**src/rtl/fifo_rd_pkg.sv**
```systemverilog
// Shared types for the fifo_dp read-side stream adapter.
// The optional statistics counters are enabled by defining FIFO_RD_STATS_EN.
package fifo_rd_pkg;

    localparam int SKID_DEPTH = 2;

    typedef logic [1:0] occ_t;

    // Occupancy step: a push and a pop in the same cycle cancel out.
    function automatic occ_t occ_next(input occ_t occ, input logic push, input logic pop);
        case ({push, pop})
            2'b10:   occ_next = occ + 2'd1;
            2'b01:   occ_next = occ - 2'd1;
            default: occ_next = occ;
        endcase
    endfunction

endpackage

```
**src/rtl/fifo_rd_skid.sv**
```systemverilog
// Two-entry skid buffer that absorbs fifo_dp read data while the sink stalls.
module fifo_rd_skid
    import fifo_rd_pkg::*;
#(
    parameter int WIDTH = 8
) (
    input  logic             clk,
    input  logic             rst,
    input  logic             push,
    input  logic [WIDTH-1:0] push_data,
    input  logic             pop,
    output occ_t             occ,
    output logic [WIDTH-1:0] pop_data
);

    logic             wr_ptr_q, wr_ptr_d;
    logic             rd_ptr_q, rd_ptr_d;
    occ_t             occ_q, occ_d;
    logic [WIDTH-1:0] mem_q [SKID_DEPTH];
    logic [WIDTH-1:0] mem_d [SKID_DEPTH];

    // Next-state for storage, pointers and occupancy.
    always_comb begin
        mem_d    = mem_q;
        wr_ptr_d = wr_ptr_q;
        rd_ptr_d = rd_ptr_q;
        if (push) begin
            mem_d[wr_ptr_q] = push_data;
            wr_ptr_d        = ~wr_ptr_q;
        end else begin
            wr_ptr_d = wr_ptr_q;
        end
        if (pop) begin
            rd_ptr_d = ~rd_ptr_q;
        end else begin
            rd_ptr_d = rd_ptr_q;
        end
        occ_d = occ_next(occ_q, push, pop);
    end

    // Buffer state registers.
    always_ff @(posedge clk) begin
        if (rst) begin
            wr_ptr_q <= 1'b0;
            rd_ptr_q <= 1'b0;
            occ_q    <= 2'd0;
            for (int i = 0; i < SKID_DEPTH; i++) begin
                mem_q[i] <= {WIDTH{1'b0}};
            end
        end else begin
            wr_ptr_q <= wr_ptr_d;
            rd_ptr_q <= rd_ptr_d;
            occ_q    <= occ_d;
            mem_q    <= mem_d;
        end
    end

    assign occ      = occ_q;
    assign pop_data = mem_q[rd_ptr_q];

endmodule

```
**src/rtl/fifo_rd_stream.sv**
```systemverilog
// Drains a fifo_dp through its read port and presents the data as a valid/ready stream.
// Define FIFO_RD_STATS_EN to add the saturating beat_cnt/stall_cnt statistics ports.
module fifo_rd_stream
    import fifo_rd_pkg::*;
#(
    parameter int WIDTH = 8,
    parameter int CNT_W = 16
) (
    input  logic             clk,
    input  logic             rst,
    input  logic             fifo_empty,
    output logic             fifo_rd_en,
    input  logic [WIDTH-1:0] fifo_data,
    output logic             m_valid,
    input  logic             m_ready,
    output logic [WIDTH-1:0] m_data
`ifdef FIFO_RD_STATS_EN
    ,
    output logic [CNT_W-1:0] beat_cnt,
    output logic [CNT_W-1:0] stall_cnt
`endif
);

    logic       inflight_q, inflight_d;
    logic       pop_s;
    occ_t       occ_s;
    logic [2:0] committed_s;

    // Issue a read only if the beat will have a skid slot once it lands;
    // counting this cycle's pop keeps back-to-back streaming at full rate.
    always_comb begin
        m_valid     = (occ_s != 2'd0);
        pop_s       = m_valid && m_ready;
        committed_s = {1'b0, occ_s} + {2'b00, inflight_q} - {2'b00, pop_s};
        fifo_rd_en  = !fifo_empty && (committed_s < 3'd2);
        inflight_d  = fifo_rd_en;
    end

    // Tracks the read whose data appears on fifo_data next cycle.
    always_ff @(posedge clk) begin
        if (rst) begin
            inflight_q <= 1'b0;
        end else begin
            inflight_q <= inflight_d;
        end
    end

    fifo_rd_skid #(
        .WIDTH (WIDTH)
    ) u_skid (
        .clk       (clk),
        .rst       (rst),
        .push      (inflight_q),
        .push_data (fifo_data),
        .pop       (pop_s),
        .occ       (occ_s),
        .pop_data  (m_data)
    );

`ifdef FIFO_RD_STATS_EN
    logic [CNT_W-1:0] beat_cnt_q, beat_cnt_d;
    logic [CNT_W-1:0] stall_cnt_q, stall_cnt_d;

    // Saturating counters for delivered beats and stalled cycles.
    always_comb begin
        beat_cnt_d  = beat_cnt_q;
        stall_cnt_d = stall_cnt_q;
        if (pop_s && (beat_cnt_q != {CNT_W{1'b1}})) begin
            beat_cnt_d = beat_cnt_q + {{(CNT_W-1){1'b0}}, 1'b1};
        end else begin
            beat_cnt_d = beat_cnt_q;
        end
        if (m_valid && !m_ready && (stall_cnt_q != {CNT_W{1'b1}})) begin
            stall_cnt_d = stall_cnt_q + {{(CNT_W-1){1'b0}}, 1'b1};
        end else begin
            stall_cnt_d = stall_cnt_q;
        end
    end

    // Statistics registers.
    always_ff @(posedge clk) begin
        if (rst) begin
            beat_cnt_q  <= {CNT_W{1'b0}};
            stall_cnt_q <= {CNT_W{1'b0}};
        end else begin
            beat_cnt_q  <= beat_cnt_d;
            stall_cnt_q <= stall_cnt_d;
        end
    end

    assign beat_cnt  = beat_cnt_q;
    assign stall_cnt = stall_cnt_q;
`else
    logic [CNT_W-1:0] stats_unused_s;
    assign stats_unused_s = {CNT_W{1'b0}};
`endif

endmodule

```
**config.mk**
```make
export PLATFORM = ihp-sg13g2
export DESIGN_NAME = fifo_rd_stream
export DESIGN_NICKNAME = d
export VERILOG_FILES = /design/src/rtl/fifo_rd_pkg.sv /design/src/rtl/fifo_rd_skid.sv /design/src/rtl/fifo_rd_stream.sv
export SDC_FILE = /design/constraint.sdc
export NUM_CORES = 1
export LEC_CHECK = 0
export ABC_AREA = 0
export BUFFER_PORTS_ARGS = -buffer_cell sg13g2_buf_4
export CORE_MARGIN = 25
export CORE_UTILIZATION = 49
export DETAILED_ROUTE_END_ITERATION = 7
export PLACE_DENSITY_LB_ADDON = 0.15
export SYNTH_ARGS = -nofsm -noshare
export SYNTH_HDL_FRONTEND = slang
export SYNTH_HIERARCHICAL = 1
export SYNTH_SLANG_ARGS = --single-unit
```
**constraint.sdc**
```tcl
create_clock -name clk -period 0.88 [get_ports clk]
set_clock_uncertainty 0.15 [all_clocks]
set_input_delay 0.264 -clock clk [delete_from_list [all_inputs] [get_ports clk]]
set_output_delay 0.264 -clock clk [all_outputs]
set_load 0.01 [all_outputs]
```
# Word-level counts from Yosys, hierarchy flattened
# Cells that the tools add are included.
dict set report word_totals {
  register_bits 21
  input_bits 12
  output_inout_bits 10
  wordCells 33
}
dict set report op_classes {
  addsub 4
  order_cmp 4
  n_eq_ne 2
  muxes 7
  bitwise_logic 4
  n_reduce_logical 6
}
# operator n
set ops {}
lappend ops {{2-to-1 mux 8 bit} 4}
lappend ops {{bitwise mux 16 bit} 1}
lappend ops {{demux 8 bit (select 1 bit)} 1}
lappend ops {{>= comparator 2 bit, second input constant} 2}
lappend ops {{NOT 1 -> 2 bit} 2}
lappend ops {{one-hot mux 2 bit (2 select lines)} 1}
lappend ops {{nonzero test 2 bit} 2}
lappend ops {{adder 2 x 1 -> 3 bit} 1}
lappend ops {{logical AND 1 bit} 3}
lappend ops {{less-than comparator 3 x 2 -> 1 bit, second input constant} 1}
lappend ops {{subtractor 3 x 1 -> 3 bit} 1}
lappend ops {{adder 2 x 1 -> 2 bit, second input constant} 1}
lappend ops {{== test 2 x 1 -> 1 bit, second input constant} 1}
lappend ops {{== test 2 bit, second input constant} 1}
lappend ops {{less-than comparator 2 x 1 -> 1 bit, second input constant} 1}
lappend ops {{NOT 1 bit} 2}
lappend ops {{subtractor 2 x 1 -> 2 bit, second input constant} 1}
lappend ops {{logical NOT 1 bit} 1}

# Longest topological paths before layout
dict set report depth {
  ltp_word 6
  mapped_depth 6
  depth_no_buf 6
}

# Modules after synthesis
# The synthesis kept the hierarchy.
# module n_inst cells_per_inst area_per_inst_um2 seq_area_each_um2
set modules_own_cells {}
lappend modules_own_cells {fifo_rd_skid 1 99 1759.9 979.8}
lappend modules_own_cells {fifo_rd_stream 1 13 147.0 49.0}

# Worst setup path after synthesis
# Ideal clock, no wire load.
dict set report synth_path {
  path_type {register -> register}
  from {register u_skid.occ_q[0] (netlist: u_skid/occ[0])}
  to {register u_skid.occ_q[1] (netlist: u_skid/occ[1])}
  setup_ps 122
  arrival_ps 748
  required_ps 608
  path_slack_ps -140
  path_stages_with_launch 7
  path_buffers 0
  period_less_slack_ps 1020
  path_cell_list {dfrbpq_1 or2_1 nand2_1 inv_1 nor2b_1 a22oi_1 mux2_1}
}
dict set report synth_via {
  elab_chain_cells 4
  elab_cells_between_ends 8
  classes_between {add/sub: 2; eq/ne: 2; mux: 1; reduce/logical: 3}
}
# element line_no
set synth_lines {}
lappend synth_lines {{start: declaration} fifo_rd_skid.sv:18} ;# occ_t occ_q, occ_d;
lappend synth_lines {{start signal: assignment} fifo_rd_skid.sv:46} ;# occ_q <= 2'd0;
lappend synth_lines {{start signal: assignment} fifo_rd_skid.sv:53} ;# occ_q <= occ_d;
lappend synth_lines {{nonzero test 2 bit (*)} fifo_rd_stream.sv:32} ;# m_valid = (occ_s != 2'd0);
lappend synth_lines {{net m_valid} fifo_rd_stream.sv:14} ;# output logic m_valid,
lappend synth_lines {{logical AND 1 bit (*)} fifo_rd_stream.sv:33} ;# pop_s = m_valid && m_ready;
lappend synth_lines {{net pop_s} fifo_rd_stream.sv:25} ;# logic pop_s;
lappend synth_lines {{== test 2 x 1 -> 1 bit or == test 2 bit (tied branches)} fifo_rd_pkg.sv:11} ;# case ({push, pop})
lappend synth_lines {{one-hot mux 2 bit (2 select lines) or nonzero test 2 bit (tied branches)} n/a}
# Mark *: on every way through the listed nets, which the timed path passes. The rest lies on a longest branch.
# A chain may end at the register's enable or synchronous reset.

# Final worst setup path
dict set report layout_path {
  from {register inflight_q}
  to {output fifo_rd_en}
}
dict set report layout_via {
  elab_chain_cells 4
}
# element line_no
set layout_lines {}
lappend layout_lines {{start: declaration} fifo_rd_stream.sv:24} ;# logic inflight_q, inflight_d;
lappend layout_lines {{start signal: assignment} fifo_rd_stream.sv:44} ;# inflight_q <= inflight_d;
lappend layout_lines {{adder 2 x 1 -> 3 bit} fifo_rd_stream.sv:34} ;# committed_s = {1'b0, occ_s} + {2'b00, inflight_q} - {2'b00, pop_s};
lappend layout_lines {{subtractor 3 x 1 -> 3 bit} fifo_rd_stream.sv:34}
lappend layout_lines {{less-than comparator 3 x 2 -> 1 bit} fifo_rd_stream.sv:35} ;# fifo_rd_en = !fifo_empty && (committed_s < 3'd2);
lappend layout_lines {{logical AND 1 bit} fifo_rd_stream.sv:35}
lappend layout_lines {{end: declaration} fifo_rd_stream.sv:12} ;# output logic fifo_rd_en,
# Every way passes these cells.

==> impl_metrics.env <==
export IMPL_clk_pin_slew_worst_paths_ns=0.06
export IMPL_grt_first_pass_wirelength_mm=5.52
export IMPL_min_period_ns=1.15
export IMPL_setup_slack_ns=-0.269
export IMPL_synth_top_cell_area_share_pct=53.9
export IMPL_vias=878
export IMPL_clockBufferDepth=2
export IMPL_min_period_over_period_pct=131
export IMPL_final_hold_violation_count=0
export IMPL_h_tree_depth=2
export IMPL_hold_path_class="input pin to flop"
export IMPL_fill_cells=174
export IMPL_cp_arrival_ns=0.73
export IMPL_synth_area_per_cell_um2=17.0
export IMPL_die_y_um=112
export IMPL_whs_path_depth=2
export IMPL_r2r_cells=6
export IMPL_start_util_pct=50.9
export IMPL_p_total_mw=2.77
export IMPL_wl_per_cell_um=22.2
export IMPL_drv_cap=0
export IMPL_cp_max_fo=3
export IMPL_tap_cells=0
export IMPL_antennaDiodeCount=0
export IMPL_routed_wl_mm=3.86
export IMPL_design_core_area_um2=3740
export IMPL_areaGrowthSynthToFinish_pct=45.4
export IMPL_route_metal3_wl_mm=1.43
export IMPL_antenna_found_initial=0
export IMPL_clkSinkCount=21
export IMPL_placed_cell_area_um2=2440
export IMPL_grt_start_max_net_pins=9
export IMPL_ant_nets=0
export IMPL_rows=16
export IMPL_io_pins=22
export IMPL_fanout_violations=0
export IMPL_setup_viol=30
export IMPL_vias_per_cell=5.05
export IMPL_final_cell_mix="21 x tiehi, 21 x buf_4, 18 x nand2_2"
export IMPL_violations="setup timing"
export IMPL_die_x_um=112
export IMPL_p_leak_nw=80.5
export IMPL_grt_pass1_vias=871
export IMPL_ys_seq_area_share_pct=53.9
export IMPL_drc=0
export IMPL_place_congestion=0.488
export IMPL_hold_ws_ns=0.0718
export IMPL_fin_nets=185
export IMPL_setup_tns_ns=-4.55
export IMPL_route_metal4_wl_um=59
export IMPL_final_area_um2=2770
export IMPL_rsz0062_at_grt="true"
export IMPL_first_iter_violations=71
export IMPL_ys_warn_count=4
export IMPL_syn_inst=112
export IMPL_grt_total_usage_pct=4.14
export IMPL_synthesis_area_um2=1910
export IMPL_cp_required_ns=0.47
export IMPL_dr_pass1_iters=4
export IMPL_crit_type="flop to primary output"
export IMPL_place_hpwl_mm=2.59
export IMPL_ir_worst_vdd_mv=4.24
export IMPL_synth_area_leaders="dfrbpq_1 54%, nand2_1 13%, a21oi_1 8.6%, mux2_1 8.6%, nor2_1 1.9%"
export IMPL_crit_path_end_kind="primary output"
export IMPL_tightest_slew_ns=0.154
export IMPL_cts_tree="built"
export IMPL_start_kind="flop"
export IMPL_clock_root_buffer="buf_2"
export IMPL_yosysUniqueCellTypes=22
export IMPL_die_area_um2=12600
export IMPL_yosys_area_top_type="dfrbpq_1"
export IMPL_drive_gt1_share_pct=45.4
export IMPL_status="finished, violations left"
export IMPL_power_density_nw_per_um2=998
export IMPL_drv_slew=0
export IMPL_fmax_ghz=0.870
export IMPL_worstSkewPairLatency_ns=0.20
export IMPL_gr_total_overflow=0
export IMPL_port_buffers=21
export IMPL_cts_buffers=5
export IMPL_synth_seq_cells=21
export IMPL_slew_headroom_pct=93.9
export IMPL_routedLengthmetal2_mm=2.37
export IMPL_fin_util_pct=74.0
## cell usage after synthesis, drive strengths merged
library cell  instances
a21oi                18
a22oi                 1
and2                  1
buf                   5
dfrbpq               21
inv                   2
mux2                  9
nand2                35
nand2b                2
nor2                  5
nor2b                 5
o21ai                 1
or2                   1
or3                   1
tiehi                 2
xnor2                 2
xor2                  1
## critical path, stage by stage, from the launching register on
cell	delay, ns
dfrbpq_2	0.20
nor2b_1	0.07
or3_1	0.13
nand2_1	0.05
buf_4	0.09
## path summary, 6_finish.rpt
kind              slack (ns)          endpoint        startpoint
setup / recovery       -0.27        fifo_rd_en        inflight_q
hold reg to reg         0.16  u_skid/mem_q[13]  u_skid/mem_q[13]
hold / removal          0.07   u_skid/mem_q[2]               rst
setup reg to reg       -0.14  u_skid/mem_q[11]        inflight_q
## report_power, final
part | switching, mW | internal, mW
registers | 0.0547 | 1.47
logic | 0.387 | 0.531
clock network | 0.204 | 0.124
total | 0.645 | 2.12
## metrics by stage
stage	worst slack, ns	instances
2_1_floorplan	-0.0661	131
3_3_place_gp	-0.180	161
3_5_place_dp	-0.189	161
4_1_cts	-0.284	171
5_1_grt	-0.334	174
6_report	-0.269	174
## state kept, by name (all words and copies together), names as in the netlist
signal and cells:
u_skid/rd_ptr_q 1, u_skid/occ 2, inflight_q 1, u_skid/wr_ptr_q 1, u_skid/mem_q 16
## area by class of cell
| class | instances | area, µm² | area share, % |
|---|---|---|---|
| Clock buffer | 5 | 45.4 | 1.64 |
| Clock inverter | 3 | 16.3 | 0.589 |
| Inverter | 2 | 16.3 | 0.589 |
| Multi-Input combinational cell | 82 | 943 | 34.0 |
| Sequential cell | 21 | 1040 | 37.4 |
| Tie cell | 21 | 152 | 5.50 |
| Timing Repair Buffer | 40 | 562 | 20.3 |
## metal layers
metal	track usage, %	share of wire (%)	vias to the layer above
Metal1	-	-	482
Metal4	0	1.5	0
Metal5	0	0	-
Metal2	11.1	61	382
Metal3	6.06	37	14
## cell families (layout without fill, tap and decap cells)
kind of cell              Yosys count  count (layout)  share of synthesized area [%]
and+or+nand+nor                    50              50                           20.8
DFF                                21              21                           53.9
AOI/OAI and AO/OA                  20              20                           9.61
muxes                               9               9                           8.56
buffers and inverters               7              50                           4.00
xor gates and xnor gates            3               3                           2.28
other                               2              21                          0.761
## what timing repair did
action / CTS / global route
setup buffers: 3 / 3
resized for setup: 18 / 30
pin swaps: 2 / 22
endpoints found under the setup margin: 30 / 30
hold buffers: 0 / 0
(Power assumes the default switching activity.)
